[src/rtl/adder_pkg.sv]
// Shared constants and elaboration helpers for the pipelined ripple-carry adder.
// Both the slice width and the parameter-legality check are derived here.
package adder_pkg;

  localparam int MODE_UNSIGNED = 0;
  localparam int MODE_SIGNED   = 1;

  function automatic int slice_w(input int width, input int stages);
    return width / stages;
  endfunction

  function automatic bit params_ok(input int width, input int stages);
    return (width >= 2) && (stages >= 1) && (stages <= width) && ((width % stages) == 0);
  endfunction

endpackage

[src/rtl/fa_cell.sv]
// Bit-level full adder built from two half adders plus an OR.
// The half adder is kept as its own cell so the structure maps one-to-one onto gates.
module half_adder (
  input  logic a_i,
  input  logic b_i,
  output logic sum_o,
  output logic carry_o
);

  assign sum_o   = a_i ^ b_i;
  assign carry_o = a_i & b_i;

endmodule

module fa_cell (
  input  logic a_i,
  input  logic b_i,
  input  logic c_i,
  output logic sum_o,
  output logic carry_o
);

  logic s0;
  logic c0;
  logic c1;

  half_adder u_ha0 (.a_i(a_i), .b_i(b_i), .sum_o(s0),    .carry_o(c0));
  half_adder u_ha1 (.a_i(s0),  .b_i(c_i), .sum_o(sum_o), .carry_o(c1));

  // Both half-adder carries can never be high together, so OR equals XOR here.
  assign carry_o = c0 | c1;

endmodule

[src/rtl/pipelined_rca_adder.sv]
// Pipelined ripple-carry adder: one SW-bit slice resolved per stage, carry registered
// between slices, unconsumed operand bits skewed forward and finished sum bits deskewed.
module pipelined_rca_adder
  import adder_pkg::*;
#(
  parameter int WIDTH  = 16,
  parameter int STAGES = 4,
  parameter int SIGNED = MODE_SIGNED
) (
  input  logic             clk,
  input  logic             rst,
  input  logic             in_valid,
  output logic             in_ready,
  input  logic [WIDTH-1:0] a,
  input  logic [WIDTH-1:0] b,
  input  logic             cin,
  output logic             out_valid,
  input  logic             out_ready,
  output logic [WIDTH-1:0] sum,
  output logic             cout,
  output logic             ovf
);

  localparam int SW   = slice_w(WIDTH, STAGES);
  localparam int LAST = STAGES - 1;

  if (!params_ok(WIDTH, STAGES)) begin : g_param_check
    $fatal(1, "pipelined_rca_adder: need WIDTH >= 2, 1 <= STAGES <= WIDTH, WIDTH %% STAGES == 0");
  end

  logic advance;

  // Global stall: every stage moves together or none does.
  assign advance  = !out_valid || out_ready;
  // Reset empties the pipe, so the source may be told it is ready while rst is high.
  assign in_ready = rst || advance;

  for (genvar k = 0; k < STAGES; k++) begin : g_stage
    localparam int IN_W  = WIDTH - k * SW;
    localparam int OUT_W = (k + 1) * SW;

    logic [IN_W-1:0]  a_in;
    logic [IN_W-1:0]  b_in;
    logic             carry_in;
    logic             valid_d;
    logic             amsb_d;
    logic             bmsb_d;
    logic [OUT_W-1:0] sum_d;
    logic [SW:0]      c;
    logic [SW-1:0]    s;

    logic             valid_q;
    logic             carry_q;
    logic             amsb_q;
    logic             bmsb_q;
    logic [OUT_W-1:0] sum_q;

    if (k == 0) begin : g_head
      assign a_in     = a;
      assign b_in     = b;
      assign carry_in = cin;
      assign valid_d  = in_valid;
      assign amsb_d   = a[WIDTH-1];
      assign bmsb_d   = b[WIDTH-1];
      assign sum_d    = s;
    end else begin : g_link
      assign a_in     = g_stage[k-1].g_skew.a_q;
      assign b_in     = g_stage[k-1].g_skew.b_q;
      assign carry_in = g_stage[k-1].carry_q;
      assign valid_d  = g_stage[k-1].valid_q;
      assign amsb_d   = g_stage[k-1].amsb_q;
      assign bmsb_d   = g_stage[k-1].bmsb_q;
      assign sum_d    = {s, g_stage[k-1].sum_q};
    end

    assign c[0] = carry_in;

    for (genvar i = 0; i < SW; i++) begin : g_bit
      fa_cell u_fa (
        .a_i    (a_in[i]),
        .b_i    (b_in[i]),
        .c_i    (c[i]),
        .sum_o  (s[i]),
        .carry_o(c[i+1])
      );
    end

    // NOTE: non-blocking assignments so every stage samples its neighbour's pre-edge value.
    always_ff @(posedge clk) begin
      if (rst) begin
        valid_q <= 1'b0;
        carry_q <= 1'b0;
        amsb_q  <= 1'b0;
        bmsb_q  <= 1'b0;
        sum_q   <= '0;
      end else if (advance) begin
        valid_q <= valid_d;
        carry_q <= c[SW];
        amsb_q  <= amsb_d;
        bmsb_q  <= bmsb_d;
        sum_q   <= sum_d;
      end
    end

    // Only operand bits above this slice still need to travel downstream.
    if (IN_W > SW) begin : g_skew
      logic [IN_W-SW-1:0] a_q;
      logic [IN_W-SW-1:0] b_q;

      always_ff @(posedge clk) begin
        if (rst) begin
          a_q <= '0;
          b_q <= '0;
        end else if (advance) begin
          a_q <= a_in[IN_W-1:SW];
          b_q <= b_in[IN_W-1:SW];
        end
      end
    end
  end

  assign out_valid = g_stage[LAST].valid_q;
  assign sum       = g_stage[LAST].sum_q;
  assign cout      = g_stage[LAST].carry_q;

  if (SIGNED == MODE_SIGNED) begin : g_ovf_signed
    assign ovf = (g_stage[LAST].amsb_q == g_stage[LAST].bmsb_q) &&
                 (sum[WIDTH-1] != g_stage[LAST].amsb_q);
  end else begin : g_ovf_unsigned
    assign ovf = cout;
  end

endmodule

[config.mk]
export PLATFORM = asap7
export DESIGN_NAME = pipelined_rca_adder
export DESIGN_NICKNAME = d
export VERILOG_FILES = /design/src/rtl/adder_pkg.sv /design/src/rtl/fa_cell.sv /design/src/rtl/pipelined_rca_adder.sv
export SDC_FILE = /design/constraint.sdc
export NUM_CORES = 1
export LEC_CHECK = 0
export ABC_AREA = 1
export BUFFER_PORTS_ARGS = -buffer_cell BUFx4_ASAP7_75t_R
export CAP_MARGIN = 20
export CORE_MARGIN = 2.5
export CORE_UTILIZATION = 35
export CORNER = TC
export CTS_CLUSTER_DIAMETER = 5
export DETAILED_ROUTE_END_ITERATION = 8
export PLACE_DENSITY = 0.5
export SYNTH_ARGS = -nofsm -noshare
export SYNTH_HDL_FRONTEND = slang
export SYNTH_SLANG_ARGS = --single-unit
[constraint.sdc]
# times in ps, capacitances in fF
create_clock -name clk -period 450 [get_ports clk]
set_input_delay 67.5 -clock clk [delete_from_list [all_inputs] [get_ports clk]]
set_output_delay 67.5 -clock clk [all_outputs]
set_load 3 [all_outputs]
[asap7_excerpts/config.mk]
# Some lines of asap7/config.mk
# The design's config.mk overrides what is set with ?=.
export DONT_USE_CELLS          = *x1p*_ASAP7* *xp*_ASAP7*
export DONT_USE_CELLS          += SDF* ICG*
export MIN_ROUTING_LAYER       ?= M2
export MIN_CLK_ROUTING_LAYER   ?= M4
export MAX_ROUTING_LAYER       ?= M7
[asap7_excerpts/tech.lef]
# Some lines of asap7/lef/asap7_tech_1x_201209.lef
LAYER M1
  TYPE ROUTING ;
  DIRECTION VERTICAL ;
  PITCH 0.036 ;
  WIDTH 0.018 ;
END M1
LAYER M2
  TYPE ROUTING ;
  DIRECTION HORIZONTAL ;
  WIDTH 0.018 ;
  PITCH 0.045 0.036 ;
END M2
LAYER M3
  TYPE ROUTING ;
  DIRECTION VERTICAL ;
  PITCH 0.036 ;
  WIDTH 0.018 ;
END M3
LAYER M4
  TYPE ROUTING ;
  DIRECTION HORIZONTAL ;
  PITCH 0.048 ;
  WIDTH 0.024 ;
END M4
LAYER M5
  TYPE ROUTING ;
  DIRECTION VERTICAL ;
  PITCH 0.048 ;
  WIDTH 0.024 ;
END M5
LAYER M6
  TYPE ROUTING ;
  DIRECTION HORIZONTAL ;
  PITCH 0.064 ;
  WIDTH 0.032 ;
END M6
LAYER M7
  TYPE ROUTING ;
  DIRECTION VERTICAL ;
  PITCH 0.064 ;
  WIDTH 0.032 ;
  TYPE ROUTING ;
  DIRECTION VERTICAL ;
END M7
# Some lines of asap7/lef/asap7sc7p5t_28_R_1x_220121a.lef
SITE asap7sc7p5t
  CLASS CORE ;
  SIZE 0.054 BY 0.270 ;
END asap7sc7p5t
[asap7_excerpts/setRC.tcl]
# Some lines of asap7/setRC.tcl
# Resistance in kohm and capacitance in fF, per um of wire. Final timing uses extracted values instead.
set_layer_rc -layer M2 -resistance 4.62311E-02 -capacitance 1.84542E-01
set_layer_rc -layer M3 -resistance 3.63251E-02 -capacitance 1.53955E-01
set_layer_rc -layer M4 -resistance 2.03083E-02 -capacitance 1.89434E-01
set_layer_rc -layer M5 -resistance 1.93005E-02 -capacitance 1.71593E-01
set_layer_rc -layer M6 -resistance 1.18619E-02 -capacitance 1.76146E-01
set_layer_rc -layer M7 -resistance 1.25311E-02 -capacitance 1.47030E-01
set_wire_rc -signal -resistance 3.23151E-02 -capacitance 1.73323E-01
set_wire_rc -clock -resistance 5.13971E-02 -capacitance 1.44549E-01
[asap7_excerpts/cells.lib]
/* An excerpt, not the whole library; the values are those that the flow read. It holds, for a
   selection of cell families, the type with the most instances after synthesis of run 1. Some cells
   of the worst setup path after layout of run 1 are included. Delay tables are given for some arcs
   of that path. Of an arc's conditions, only those that set its delay on the path are kept. The
   other tables are samples, cut to their first index points. Units and nominal conditions, the same
   in each file, are given once. Everything else is left out. */
/* asap7/lib/NLDM/asap7sc7p5t_AO_RVT_TT_nldm_211120.lib.gz */
library (asap7sc7p5t_AO_RVT_TT_nldm_211120) {
  delay_model : table_lookup;
  capacitive_load_unit (1,ff);
  leakage_power_unit : "1pW";
  time_unit : "1ps";
  voltage_unit : "1V";
  nom_temperature : 25;
  nom_voltage : 0.7;
  operating_conditions (PVT_0P7V_25C) {
    process : 1;
    temperature : 25;
    voltage : 0.7;
  }
  power_lut_template (power_template_7x7_x1) {
    variable_1 : input_transition_time;
    variable_2 : total_output_net_capacitance;
  }
  cell (AOI21x1_ASAP7_75t_R) {
    area : 0.11664;
    leakage_power () {
      value : 126.959;
    }
    pin (Y) {
      direction : output;
      function : "(!A1 * !B) + (!A2 * !B)";
      max_capacitance : 23.04;
      internal_power () {
        related_pin : "B";
        when : "(!A1 * !A2)";
        rise_power (power_template_7x7_x1) {
          index_1 ("5, 10, 20");
          index_2 ("0.36, 0.72, 1.44");
          values ( \
            "0.253657, 0.257604, 0.26242", \
            "0.247912, 0.252821, 0.257262", \
            "0.24765, 0.247589, 0.24913" \
          );
        }
      }
    }
    pin (A1) {
      direction : input;
      capacitance : 1.11252;
    }
    pin (A2) {
      direction : input;
      capacitance : 0.963289;
    }
    pin (B) {
      direction : input;
      capacitance : 1.13437;
    }
  }
}
/* asap7/lib/NLDM/asap7sc7p5t_INVBUF_RVT_TT_nldm_220122.lib.gz */
library (asap7sc7p5t_INVBUF_RVT_TT_nldm_211120) {
  lu_table_template (delay_template_7x7_x1) {
    variable_1 : input_net_transition;
    variable_2 : total_output_net_capacitance;
  }
  cell (INVx1_ASAP7_75t_R) {
    area : 0.04374;
    leakage_power () {
      value : 51.1588;
    }
    pin (Y) {
      direction : output;
      function : "!A";
      max_capacitance : 46.08;
      timing () {
        related_pin : "A";
        timing_sense : negative_unate;
        timing_type : combinational;
        cell_fall (delay_template_7x7_x1) {
          index_1 ("5, 10, 20, 40, 80, 160, 320");
          index_2 ("0.72, 1.44, 2.88, 5.76, 11.52, 23.04, 46.08");
          values ( \
            "6.00518, 8.39622, 13.0781, 22.4237, 41.1426, 78.379, 153.031", \
            "7.71302, 10.1596, 14.8368, 24.1492, 42.761, 80.0613, 154.617", \
            "10.1061, 13.3743, 18.4017, 27.697, 46.399, 83.5346, 158.105", \
            "13.269, 17.8226, 24.5832, 35.049, 53.655, 90.7296, 165.181", \
            "17.3575, 23.7179, 33.1966, 47.1425, 68.0362, 105.158, 179.514", \
            "22.5185, 31.2389, 44.3655, 63.7283, 92.1292, 134.491, 208.906", \
            "28.6074, 40.4989, 58.5851, 85.3283, 124.678, 182.428, 267.697" \
          );
        }
      }
    }
    pin (A) {
      direction : input;
      capacitance : 0.619928;
    }
  }
}
/* asap7/lib/NLDM/asap7sc7p5t_SIMPLE_RVT_TT_nldm_211120.lib.gz */
library (asap7sc7p5t_SIMPLE_RVT_TT_nldm_211120) {
  lu_table_template (delay_template_7x7_x1) {
    variable_1 : input_net_transition;
    variable_2 : total_output_net_capacitance;
  }
  cell (FAx1_ASAP7_75t_R) {
    area : 0.20412;
    pin (CON) {
      direction : output;
      function : "(!A * !B) + (!A * !CI) + (!B * !CI)";
      max_capacitance : 46.08;
    }
    pin (SN) {
      direction : output;
      function : "(A * B * !CI) + (A * !B * CI) + (!A * B * CI) + (!A * !B * !CI)";
      max_capacitance : 46.08;
      timing () {
        related_pin : "CI";
        timing_sense : positive_unate;
        timing_type : combinational;
        when : "(!A * B)";
        cell_fall (delay_template_7x7_x1) {
          index_1 ("5, 10, 20, 40, 80, 160, 320");
          index_2 ("0.72, 1.44, 2.88, 5.76, 11.52, 23.04, 46.08");
          values ( \
            "36.7449, 50.4959, 77.5302, 131.435, 238.676, 453.394, 883.359", \
            "38.0219, 51.8179, 79.0035, 132.937, 240.497, 455.188, 885.15", \
            "40.9192, 54.6979, 82.2491, 136.04, 243.568, 458.322, 888.175", \
            "47.3049, 60.9557, 88.4718, 142.082, 249.458, 464.778, 894.464", \
            "57.1755, 72.532, 101.212, 154.739, 262.214, 477.259, 907.135", \
            "71.4704, 90.1304, 123.225, 181.182, 288.497, 502.744, 932.583", \
            "90.6232, 113.997, 154.368, 223.209, 340.79, 554.762, 982.931" \
          );
        }
      }
    }
    pin (A) {
      direction : input;
      capacitance : 1.82696;
    }
    pin (B) {
      direction : input;
      capacitance : 1.99671;
    }
    pin (CI) {
      direction : input;
      capacitance : 1.49446;
    }
  }
  cell (NAND2x1_ASAP7_75t_R) {
    area : 0.08748;
    leakage_power () {
      value : 91.2355;
    }
    pin (Y) {
      direction : output;
      function : "(!A) + (!B)";
      max_capacitance : 46.08;
    }
    pin (A) {
      direction : input;
      capacitance : 0.990183;
    }
    pin (B) {
      direction : input;
      capacitance : 0.990331;
    }
  }
}
; Word-level counts from Yosys, hierarchy flattened
; Index checks and enable logic that the tools add are counted.
[word_totals]
regBits = 104
inputBits = 37
output_inout_bits = 20
elab_cells = 112
[op_classes]
eq_ne = 2
bitwise = 80
reduce_logical = 4
[op_table]
columns = operator, count
row1 = $and 1x1->1, 32
row2 = $xor 1x1->1, 32
row3 = $or 1x1->1, 16
row4 = $logic_or 1x1->1, 2
row5 = $eq 1x1->1, 1
row6 = $logic_and 1x1->1, 1
row7 = $logic_not 1->1, 1
row8 = $ne 1x1->1, 1

; Logic depth before layout (Yosys ltp)
; Gate-level depths: netlist of run 1.
[logic_depth]
ltp_word = 9
mapped_depth = 11
mapped_depth_nobuf = 11

; By module
; From an unflattened synthesis of run 1, not the netlist that was laid out.
[unflattened]
hier_cells = 649
area_unflattened_um2 = 80.627
[by_module_without_submodules]
columns = module, n_inst, cells_per_inst, area_each_um2, seq_area_each_um2
row1 = pipelined_rca_adder, 1, 537, 68.030, 28.577
row2 = half_adder, 32, 2, 0.262, 0.000
row3 = fa_cell, 16, 3, 0.262, 0.000

; Least setup slack after synthesis of run 1
; OpenSTA, ideal clock, no wires.
[synth_path]
kind = reg2reg
start = register g_stage[0].g_skew.b_q[0]
end = register g_stage[1].sum_q[7]
setup_time_ps = 21.5
t_arrival_ps = 269.4
required_time_ps = 428.5
path_slack_ps = 159.1
path_stages_with_launch = 12
path_buffers = 0
synth_period_minus_slack_ps = 290.9
path_cell_list = DFFHQNx1 INVx1 FAx1 INVx1 FAx1 INVx1 FAx1 INVx1 FAx1 INVx1 OAI21x1 AOI21x1
[synth_between]
elab_chain_cells = 8
elab_cells_between_ends = 9
cone_classes = bitwise: 9
[synth_lines]
columns = element, line
row1 = start: declaration, pipelined_rca_adder.sv:108  ; logic [IN_W-SW-1:0] b_q;
row2 = start signal: assignment, pipelined_rca_adder.sv:116  ; b_q <= b_in[IN_W-1:SW];
row3 = $xor 1x1->1, fa_cell.sv:10  ; assign sum_o = a_i ^ b_i;
row4 = $and 1x1->1, fa_cell.sv:11  ; assign carry_o = a_i & b_i;
row5 = $or 1x1->1 *, fa_cell.sv:31  ; assign carry_o = c0 | c1;
row6 = $and 1x1->1 *, fa_cell.sv:11
row7 = $or 1x1->1 *, fa_cell.sv:31
row8 = $and 1x1->1 *, fa_cell.sv:11
row9 = $or 1x1->1 *, fa_cell.sv:31
row10 = $xor 1x1->1 *, fa_cell.sv:10
row11 = end signal: assignment, pipelined_rca_adder.sv:101  ; sum_q <= sum_d;
row12 = end: declaration, pipelined_rca_adder.sv:56  ; logic [OUT_W-1:0] sum_q;
; Mark *: on every way between the ends. The rest lies on a longest branch, timed or not.
; A chain may end at the register's enable or synchronous reset.

; Final worst setup path of run 1
[layout_path]
start = register g_stage[2].g_skew.b_q[0]
end = register g_stage[3].sum_q[15] (netlist: sum[15])
[layout_between]
elab_chain_cells = 8
elab_cells_between_ends = 9
cone_classes = bitwise: 9
[layout_lines]
columns = element, line
row1 = start: declaration, pipelined_rca_adder.sv:108
row2 = start signal: assignment, pipelined_rca_adder.sv:116
row3 = $xor 1x1->1, fa_cell.sv:10
row4 = $and 1x1->1, fa_cell.sv:11
row5 = $or 1x1->1 *, fa_cell.sv:31
row6 = $and 1x1->1 *, fa_cell.sv:11
row7 = $or 1x1->1 *, fa_cell.sv:31
row8 = $and 1x1->1 *, fa_cell.sv:11
row9 = $or 1x1->1 *, fa_cell.sv:31
row10 = $xor 1x1->1 *, fa_cell.sv:10
row11 = end signal: assignment, pipelined_rca_adder.sv:101
row12 = end: declaration, pipelined_rca_adder.sv:56
; Marks and branches as above.

; Cells and area after synthesis of run 1, for the excerpt's cell types
[synth_cells_by_type]
columns = lib_cell, count, total_area_um2
row1 = INVx1, 131, 5.730
row2 = AOI21x1, 99, 11.547
row3 = NAND2x1, 99, 8.661
row4 = FAx1, 16, 3.266
row5 = other types (8), 240, 43.492
row6 = all cells, 585, 72.696

; Worst setup path after layout of run 1, arc by arc
; With extracted wires. A load is pins plus wire; the timer also models wire resistance, so a delay can differ from the table's value at that load.
[layout_launch]
kind = reg2reg
launch_clk_at_ps = 65.4
[layout_arcs]
columns = lib_cell, arc, edges, wire_delay_in_ps, input_slew_ps, fanout, load_fF, arc_delay_ps, t_out_ps
row1 = DFFHQNx1, CLK -> QN, rise -> rise, 0.0, 27.9, 1, 0.68, 53.7, 119.1
row2 = INVx1, A -> Y, rise -> fall, 0.1, 17.1, 2, 3.12, 18.0, 137.1
row3 = FAx1, B -> CON, fall -> rise, 0.2, 25.0, 1, 0.66, 26.3, 163.6
row4 = INVx1, A -> Y, rise -> fall, 0.0, 34.9, 1, 1.85, 18.4, 182.1
row5 = FAx1, A -> CON, fall -> rise, 0.1, 21.1, 1, 0.75, 24.4, 206.6
row6 = INVx1, A -> Y, rise -> fall, 0.1, 35.8, 1, 1.88, 18.8, 225.4
row7 = FAx1, A -> CON, fall -> rise, 0.1, 21.6, 1, 0.99, 26.5, 252.0
row8 = INVx1, A -> Y, rise -> fall, 0.1, 39.0, 1, 1.65, 18.6, 270.7
row9 = FAx1, CI -> SN, fall -> fall, 0.1, 20.8, 1, 0.69, 40.5, 311.3
row10 = INVx1, A -> Y, fall -> rise, 0.1, 29.0, 1, 1.29, 16.8, 328.1
row11 = OAI21x1, B -> Y, rise -> fall, 0.1, 19.1, 1, 1.17, 13.7, 341.9
row12 = AOI21x1, A1 -> Y, fall -> rise, 0.1, 29.8, 1, 0.63, 14.2, 356.2
[layout_capture]
t_arrival_ps = 356.2
required_time_ps = 499.6
path_slack_ps = 143.4

==> results of run 1 <==
==> cells by family (layout without fill, tap and decap cells) <==
kind of cell	after synthesis	in the layout	synth area share, %
buffers and inverters	174	209	12.5
adder cells (fa/ha/maj)	16	16	4.49
flip-flops	98	98	39.3
AND/OR/NAND/NOR	100	100	12.1
AO/OA/AOI/OAI	197	197	31.6
==> state kept, by name (all words and copies together), names as in the netlist, 3 cells and up <==
signal,count
g_stage.g_skew.b_q,21
g_stage.bmsb_q,4
g_stage.sum_q,24
g_stage.g_skew.a_q,21
g_stage.valid_q,3
g_stage.carry_q,3
sum,16
g_stage.amsb_q,4
==> routing by layer <==
metal	up-vias	wire length, um
M7	-	0
M6	0	0
M1	1810	-
M2	2305	531
M5	0	71
M3	105	528
M4	47	93
==> where the power goes <==
group	internal (W)	total (W)	switching, W
clock	0.0000576	0.000142	0.0000842
combinational	0.0000321	0.0000877	0.0000555
sequential	0.000272	0.000275	0.00000370
==> through the flow <==
step           total power [W]  hold WS, ps  area, um2
4_1_cts               0.000510         19.9       80.6
6_report              0.000505         23.3       80.6
2_1_floorplan         0.000356         63.7       72.7
3_3_place_gp          0.000374         64.7       79.0
5_1_grt               0.000522         16.7       80.6
3_5_place_dp          0.000375         64.8       79.0
==> area by class of cell <==
class                   instances  area share (%)
clock buffers                  15            1.90
clock inverters                 1          0.0904
inverters                     131            7.11
multi-input cells             313            43.5
flip-flops and latches         98            35.5
well taps                     104            3.76
repair buffers                 62            8.18
==> layout by cell type, fill, tap and decap left out, types with 2 or more instances in the layout <==
cell type	netlist	final
AOI21x1	99	99
BUFx2	36	2
BUFx4	0	65
BUFx4f	2	4
BUFx6f	1	4
DFFHQNx1	98	97
FAx1	16	16
INVx1	131	131
NAND2x1	99	99
OAI21x1	97	97
==> path summary, 6_finish.rpt <==
| check | startpoint | endpoint | slack [ps] | cells after the start |
|---|---|---|---|---|
| hold reg to reg | g_stage[0].g_skew.a_q[8] | g_stage[1].g_skew.a_q[4] | 60 | 3 |
| setup reg to reg | g_stage[2].g_skew.b_q[0] | sum[15] | 143 | 11 |
| setup / recovery | g_stage[2].g_skew.b_q[0] | sum[15] | 143 | 11 |
| hold / removal | a[15] | g_stage[0].amsb_q | 23 | 3 |
==> critical path: stages, from the launching register on <==
cell and delay, ps:
DFFHQNx1 54, INVx1 18, FAx1 26, INVx1 18, FAx1 24, INVx1 19
FAx1 26, INVx1 19, FAx1 40, INVx1 17, OAI21x1 14, AOI21x1 14
==> out/results.tsv, run 1 <==
metric	value	unit
# resized after CTS	0	
Setup Viol. Count Final	0	
CTS root buf	BUFx4	
CP startpoint kind	flop	
multi-input logic area	35.0	um2
antenna viol nets, final	0	
share of layout cells above drive strength 1	13.1	%
Post-synth top cells	INVx1 (131), AOI21x1 (99), NAND2x1 (99)	
DIE AREA	377	um2
Critical Path RT	500	ps
CTS Sinks	98	
area leader, netlist	DFFHQNx1	
Die W	19.4	um
clock latency on the worst-skew pair	66	ps
critical path class	flop to flop	
pre-CTS setup slack	138	ps
maximum VDD drop	1710	uV
final setup TNS	0	ps
wirelength, routed	1.23	mm
Synth Instances	585	
post-route setup slack	143	ps
Post-CTS Setup Inserts	0	
die span in y	19.4	um
first drt pass iteration count	4	
Port Buffers	56	
Layout Utilization	40.0	%
synth unique cells	12	
GR Util M3	6.66	%
Slew @ Worst Pin	356	ps
failing checks	slew limit	
vias in the first global route	4160	
Vias	4267	
max frequency	3260	MHz
FILL cells	1045	
most common cell in the netlist	INVx1	
Slew HR	-11.1	%
max-cap check violation count	0	
I/O pins	57	
Top Usage Layer GRT	M2	
standard-cell rows	52	
LEAKAGE	64.3	nW
Most used DFF post-synth	DFFHQNx1	
yosys warns	1	
via-per-instance ratio	5.89	
Iter 0 DRT Violations	49	
Core Area	202	um2
crit-path max FO	2	
sequential area share after synthesis	39.3	%
Synthesized Nets	638	
M2 Track Usage GR	9.62	%
Worst Hold Class	input pin to flop	
Crit. End Element	flop	
Arr. time, crit path	356	ps
Pwr per Cell Area	6260	nW/um2
Total GRT Usage	4.13	%
global route overflow	0	
outcome	finished with violations	
final std cells w/o fill	724	
pin count of the biggest net entering global routing	98	
Clock Pin Slew Worst Setup and Hold Paths	28	ps
Async S/R FF share, synth	0	%
Avg Cell Area, Syn	0.124	um2
Final HPWL DP	811	um
RSZ-0062 raised after global routing	false	
TritonCTS buffer count	9	
Final min period	307	ps
H-tree depth	3	
Syn-to-layout area delta	10.9	%
M4 GRT Util	1.92	%
Yosys reg bits	98	
initial core utilization	36.0	%
max-slew violation count	32	
CTS tree	built	
top cell type's share of synthesized area	39.3	%
register area	28.6	um2
global-route wire length before repair	2.06	mm
ranking of synthesized cells by area	DFFHQNx1 (39%), AOI21x1 (16%), OAI21x1 (16%), NAND2x1 (12%), INVx1 (7.9%)	
n_diodes	0	
Final Hold Vio Count	0	
WL per Instance	1.69	um
fin nets	668	
Post-Place Cells	708	
clock skew	4.24	ps
# DRC	0	
CTS hold repair buffers	0	
Max Root-Sink Buffers	2	
Mapped Area	72.7	um2
crit share post-route	68.1	%
gp weighted congestion	0.493	
(Power assumes the default switching activity.)
==> run 2: changes to the inputs <==
==> constraint.sdc (replaced) <==
# times in ps, capacitances in fF
create_clock -name clk -period 290 [get_ports clk]
set_input_delay 43.5 -clock clk [delete_from_list [all_inputs] [get_ports clk]]
set_output_delay 43.5 -clock clk [all_outputs]
set_load 3 [all_outputs]
==> out/results.tsv, run 2 (synthesis results as in run 1) <==
metric	value	unit
outcome	finished with violations	
failing checks	setup timing	
FILL cells	1043	
Crit. End Element	flop	
Vias	4481	
# DRC	0	
Hold Path Origin	out_ready	
WL per Instance	1.65	um
crit share post-route	103	%
Power, Total	0.000853	W
biggest regs	g_stage.sum_q (24), g_stage.g_skew.a_q (21), g_stage.g_skew.b_q (21)	
Total GRT Usage	4.31	%
Iter 0 DRT Violations	133	
max-slew violation count	0	
CTS tree	built	
H-tree depth	3	
I/O pins	57	
Reg with most FFs	g_stage.sum_q	
initial core utilization	36.0	%
pin count of the biggest net entering global routing	97	
global-route wire length before repair	2.17	mm
hold endpoint	g_stage[2].sum_q[0]	
die span in y	19.4	um
clock latency on the worst-skew pair	67	ps
Worst Hold Class	input pin to flop	
global route overflow	0	
TritonCTS buffer count	9	
crit-path max FO	2	
RR Startpoint	g_stage[2].g_skew.b_q[0]	
CTS Sinks	98	
DIE AREA	377	um2
Core Area	202	um2
commonest cells after routing, fill and taps aside	INVx1 (124), NAND2x1 (99), AOI21x1 (99), OAI21x1 (97), DFFHQNx1 (97)	
R2R setup slack	-9	ps
post-route setup slack	-8.77	ps
Post-Place Cells	719	
Pwr per Cell Area	9990	nW/um2
clock skew	4.60	ps
Die W	19.4	um
Setup Viol. Count Final	2	
Final HPWL DP	820	um
share of layout cells above drive strength 1	20.0	%
Reg2Reg Depth	11	
Slew @ Worst Pin	299	ps
LEAKAGE	72.6	nW
max-cap check violation count	0	
Port Buffers	56	
Arr. time, crit path	350	ps
vias in the first global route	4351	
Final Hold Vio Count	0	
wirelength, routed	1.27	mm
WHS	7.27	ps
Final min period	299	ps
n_diodes	0	
Largest register FFs	24	
Slew HR	6.65	%
critical path class	flop to flop	
Layout Cell Area excl Fill	85.5	um2
standard-cell rows	52	
final std cells w/o fill	769	
antenna viol nets, final	0	
maximum VDD drop	3230	uV
placed inst area	80.2	um2
multi-input logic area	35.0	um2
via-per-instance ratio	5.83	
max frequency	3350	MHz
commonest non-fill, non-tap cell in the layout	INVx1	
fin nets	713	
Max Root-Sink Buffers	2	
Hold Crit Depth	3	
Critical Path RT	341	ps
gp weighted congestion	0.492	
register area	28.6	um2
first drt pass iteration count	2	
CTS root buf	BUFx4	
RSZ-0062 raised after global routing	true	
Syn-to-layout area delta	17.5	%
CP startpoint kind	flop	
Clock Pin Slew Worst Setup and Hold Paths	31	ps
terminus of the critical flop-to-flop path	sum[15]	
run 2: cell count changes in the layout (fill, tap and decap cells not counted), moves of 6 or more:
cell,change
INVx2,+6
BUFx3,+20
INVx1,-7
BUFx2,+23
run 2: how the worst max path moves through the flow:
| stage | start | endpoint | slack (ps) |
|---|---|---|---|
| detailed placement | g_stage[2].g_skew.b_q[0] | sum[15] | -11 |
| global placement | g_stage[2].g_skew.b_q[0] | sum[15] | -7 |
| CTS | g_stage[2].g_skew.b_q[0] | sum[15] | -10 |
| global route | g_stage[2].g_skew.b_q[0] | sum[15] | -34 |
| finish | g_stage[2].g_skew.b_q[0] | sum[15] | -9 |
| floorplan | g_stage[2].g_skew.b_q[0] | sum[15] | 1 |
run 2: area by class of cell:
type	instances	share of cell area (%)
clock buffer	12	2.24
clock inverter	4	0.375
inverter	131	6.84
multi-input combinational	313	41.0
sequential	98	33.5
tap	104	3.55
timing repair buffer	107	12.5
run 2: routing by layer:
| metal | global-route usage, % | wire [um] | vias up |
|---|---|---|---|
| M5 | 1.64 | 52 | 0 |
| M1 | - | - | 1899 |
| M2 | 9.81 | 564 | 2430 |
| M6 | 0 | 0 | 0 |
| M3 | 7.90 | 575 | 107 |
| M4 | 1.74 | 80 | 45 |
| M7 | 0 | 0 | - |
run 2: power breakdown:
| group | switching [W] | total (W) | internal (W) |
|---|---|---|---|
| Clock | 0.000143 | 0.000281 | 0.000137 |
| Combinational | 0.0000889 | 0.000146 | 0.0000567 |
| Sequential | 0.00000587 | 0.000427 | 0.000421 |
| Total | 0.000238 | 0.000853 | 0.000615 |
run 2: repair_timing:
item | CTS | global route
setup buffers | 4 | 4
cloned | 1 | 0
endpoints found under the hold margin | 25 | 0
hold buffers | 25 | 0
pin swaps | 10 | 3
endpoints found under the setup margin | 5 | 6
resized for setup | 9 | 0
run 2: critical path: stages (launching register included):
cell	delay (ps)
DFFHQNx1	59
INVx2	13
FAx1	25
INVx1	18
FAx1	23
INVx1	17
FAx1	24
INVx1	17
FAx1	40
INVx1	17
OAI21x1	14
AOI21x1	16
run 2: through the flow:
| stage | utilization [%] | TNS [ps] | setup slack (ps) |
|---|---|---|---|
| after global placement | 39.8 | -7.82 | -7.16 |
| after floorplan | - | 0 | 1.44 |
| final | 42.4 | -11.5 | -8.77 |
| after global routing | 42.4 | -92.6 | -34.0 |
| after CTS | 42.2 | -17.7 | -9.79 |
| after detailed placement | 39.8 | -20.6 | -10.6 |
==> run 3: changes to the inputs <==
--- a/config.mk
+++ b/config.mk
@@ -5,15 +5,15 @@
 export SDC_FILE = /design/constraint.sdc
 export NUM_CORES = 1
 export LEC_CHECK = 0
-export ABC_AREA = 1
 export BUFFER_PORTS_ARGS = -buffer_cell BUFx4_ASAP7_75t_R
 export CAP_MARGIN = 20
 export CORE_MARGIN = 2.5
 export CORE_UTILIZATION = 35
 export CORNER = TC
+export CTS_BUF_LIST = BUFx8_ASAP7_75t_R BUFx16f_ASAP7_75t_R
 export CTS_CLUSTER_DIAMETER = 5
 export DETAILED_ROUTE_END_ITERATION = 8
-export PLACE_DENSITY = 0.5
+export PLACE_DENSITY = 0.51
 export SYNTH_ARGS = -nofsm -noshare
 export SYNTH_HDL_FRONTEND = slang
 export SYNTH_SLANG_ARGS = --single-unit
==> out/results.tsv, run 3 <==
metric	value	unit
Reg2Reg Depth	10	
outcome	finished with violations	
sequential area share after synthesis	48.2	%
initial core utilization	36.0	%
Slew @ Worst Pin	103	ps
CTS root buf	BUFx8	
crit share post-route	103	%
clock latency on the worst-skew pair	54	ps
clock skew	3.05	ps
CP startpoint kind	flop	
crit-path max FO	2	
H-tree depth	3	
DR WL M4	104	um
Worst Hold Class	input pin to flop	
DIE AREA	325	um2
Clock Pin Slew Worst Setup and Hold Paths	17	ps
Syn-to-layout area delta	14.3	%
# DRC	0	
yosys warns	1	
max-cap check violation count	0	
Pwr per Cell Area	12200	nW/um2
global-route wire length before repair	1.63	mm
Layout Utilization	41.2	%
Largest register FFs	24	
Slew HR	67.7	%
Port Buffers	56	
max-slew violation count	0	
area leader, netlist	DFFHQNx1	
R2R setup slack	-9	ps
wire length on M2	438	um
FILL cells	839	
Hold Path Origin	rst	
Post-synth top cells	DFFHQNx1 (98), OA211x2 (97), INVx1 (83)	
Synth Instances	429	
most common cell in the netlist	DFFHQNx1	
failing checks	setup timing	
CTS Sinks	98	
maximum VDD drop	2820	uV
commonest non-fill, non-tap cell in the layout	DFFHQNx1	
die span in y	18.0	um
Iter 0 DRT Violations	128	
vias in the first global route	3237	
LEAKAGE	61.3	nW
Arr. time, crit path	342	ps
synth unique cells	17	
Die W	18.0	um
RSZ-0062 raised after global routing	true	
Vias	3473	
final setup TNS	-14.8	ps
commonest cells after routing, fill and taps aside	DFFHQNx1 (98), OA211x2 (97), NAND2x1 (81), INVx1 (78), BUFx4 (56)	
Layout Cell Area excl Fill	67.8	um2
post-route setup slack	-9.15	ps
WHS	4.73	ps
Core Area	164	um2
max frequency	3340	MHz
antenna viol nets, final	0	
routed wire length on M3	411	um
Final Hold Vio Count	0	
wirelength, routed	994	um
I/O pins	57	
Critical Path RT	332	ps
Mapped Area	59.3	um2
Total GRT Usage	3.87	%
gp weighted congestion	0.499	
Reg with most FFs	g_stage.sum_q	
standard-cell rows	47	
via-per-instance ratio	6.07	
TritonCTS buffer count	9	
pin count of the biggest net entering global routing	89	
Setup Viol. Count Final	2	
CTS tree	built	
fin nets	527	
top cell type's share of synthesized area	48.2	%
Synthesized Nets	482	
n_diodes	0	
Final min period	299	ps
first drt pass iteration count	4	
placed inst area	65.5	um2
biggest regs	g_stage.sum_q (24), g_stage.g_skew.a_q (21), g_stage.g_skew.b_q (21)	
global route overflow	0	
critical path class	flop to flop	
WL per Instance	1.74	um
Final HPWL DP	691	um
ranking of synthesized cells by area	DFFHQNx1 (48%), OA211x2 (19%), NAND2x1 (12%), INVx1 (6.1%), FAx1 (5.5%)	
Hold Crit Depth	2	
share of layout cells above drive strength 1	41.8	%
Most used DFF post-synth	DFFHQNx1	
RR Startpoint	g_stage[0].carry_q	
Async S/R FF share, synth	0	%
terminus of the critical flop-to-flop path	g_stage[1].sum_q[7]	
hold endpoint	out_valid	
Max Root-Sink Buffers	2	
Yosys reg bits	98	
Crit. End Element	flop	
Power, Total	0.000827	W
Avg Cell Area, Syn	0.138	um2
[run 3: changes by cell type in the layout (fill, tap and decap cells not counted), sizes merged, moves of 17 or more]
cell   previous run  this run
AOI21            99         1
BUF             119        76
OAI21            97         0
OA211             0        97
INV             135        87
NAND2            99        81
OR2               0        17
[run 3: logic make-up after synthesis]
| group | synth area share [%] |
|---|---|
| AOI/OAI and AO/OA | 19.4 |
| and+or+nand+nor | 15.2 |
| DFF | 48.2 |
| buffers and inverters | 11.7 |
| adders and majority gates | 5.51 |
[run 3: timing repair]
item	CTS	global route
setup endpoints to repair	3	5
setup buffers	0	1
hold buffers	0	0
pin swaps	9	5
gates resized for setup	3	1
[run 3: worst max-delay path by stage]
stage / start / endpoint / slack (ps) / depth (start not counted)
3_5_place_dp: g_stage[0].carry_q / g_stage[1].sum_q[7] / -20 / 10
4_1_cts: g_stage[0].carry_q / g_stage[1].sum_q[7] / -12 / 10
3_3_place_gp: g_stage[2].g_skew.b_q[0] / sum[15] / -13 / 10
6_report: g_stage[0].carry_q / g_stage[1].sum_q[7] / -9 / 10
5_1_grt: g_stage[0].carry_q / g_stage[1].sum_q[7] / -24 / 10
2_1_floorplan: g_stage[0].g_skew.b_q[0] / g_stage[1].sum_q[7] / -2 / 10
[run 3: power by group]
group          switching [W]  internal [W]  total, W
combinational      0.0000509     0.0000654  0.000116
clock               0.000130      0.000133  0.000262
sequential         0.0000137      0.000435  0.000449
[run 3: cell type report]
class                   instances  area [um2]  area share (%)
well taps                      94        2.74            4.04
inverters                      83        3.73            5.51
clock buffers                  11        1.92            2.84
clock inverters                 4       0.233           0.344
flip-flops and latches         98        28.6            42.2
repair buffers                 65        6.79            10.0
multi-input cells             217        23.8            35.1
[run 3: worst max-delay path, stage by stage (launching register included)]
cell,delay [ps]
DFFHQNx1,54
INVx2,13
FAx1,24
INVx1,17
FAx1,23
INVx1,18
FAx1,23
INVx1,19
FAx1,51
NAND2x1,16
OA211x2,29
[run 3: stage by stage]
stage,setup WS (ps),cells
global route,-24.2,572
global placement,-12.9,556
floorplan,-1.81,429
finish,-9.15,572
detailed placement,-19.8,556
CTS,-12.3,571
[run 3: layer usage]
metal,vias up,part of all wire [%],GRT usage (%)
M1,1431,-,-
M2,1865,44,8.74
M3,142,41,6.38
M4,35,10,2.27
M5,0,4.0,1.82
M6,0,0,0
M7,-,0,0
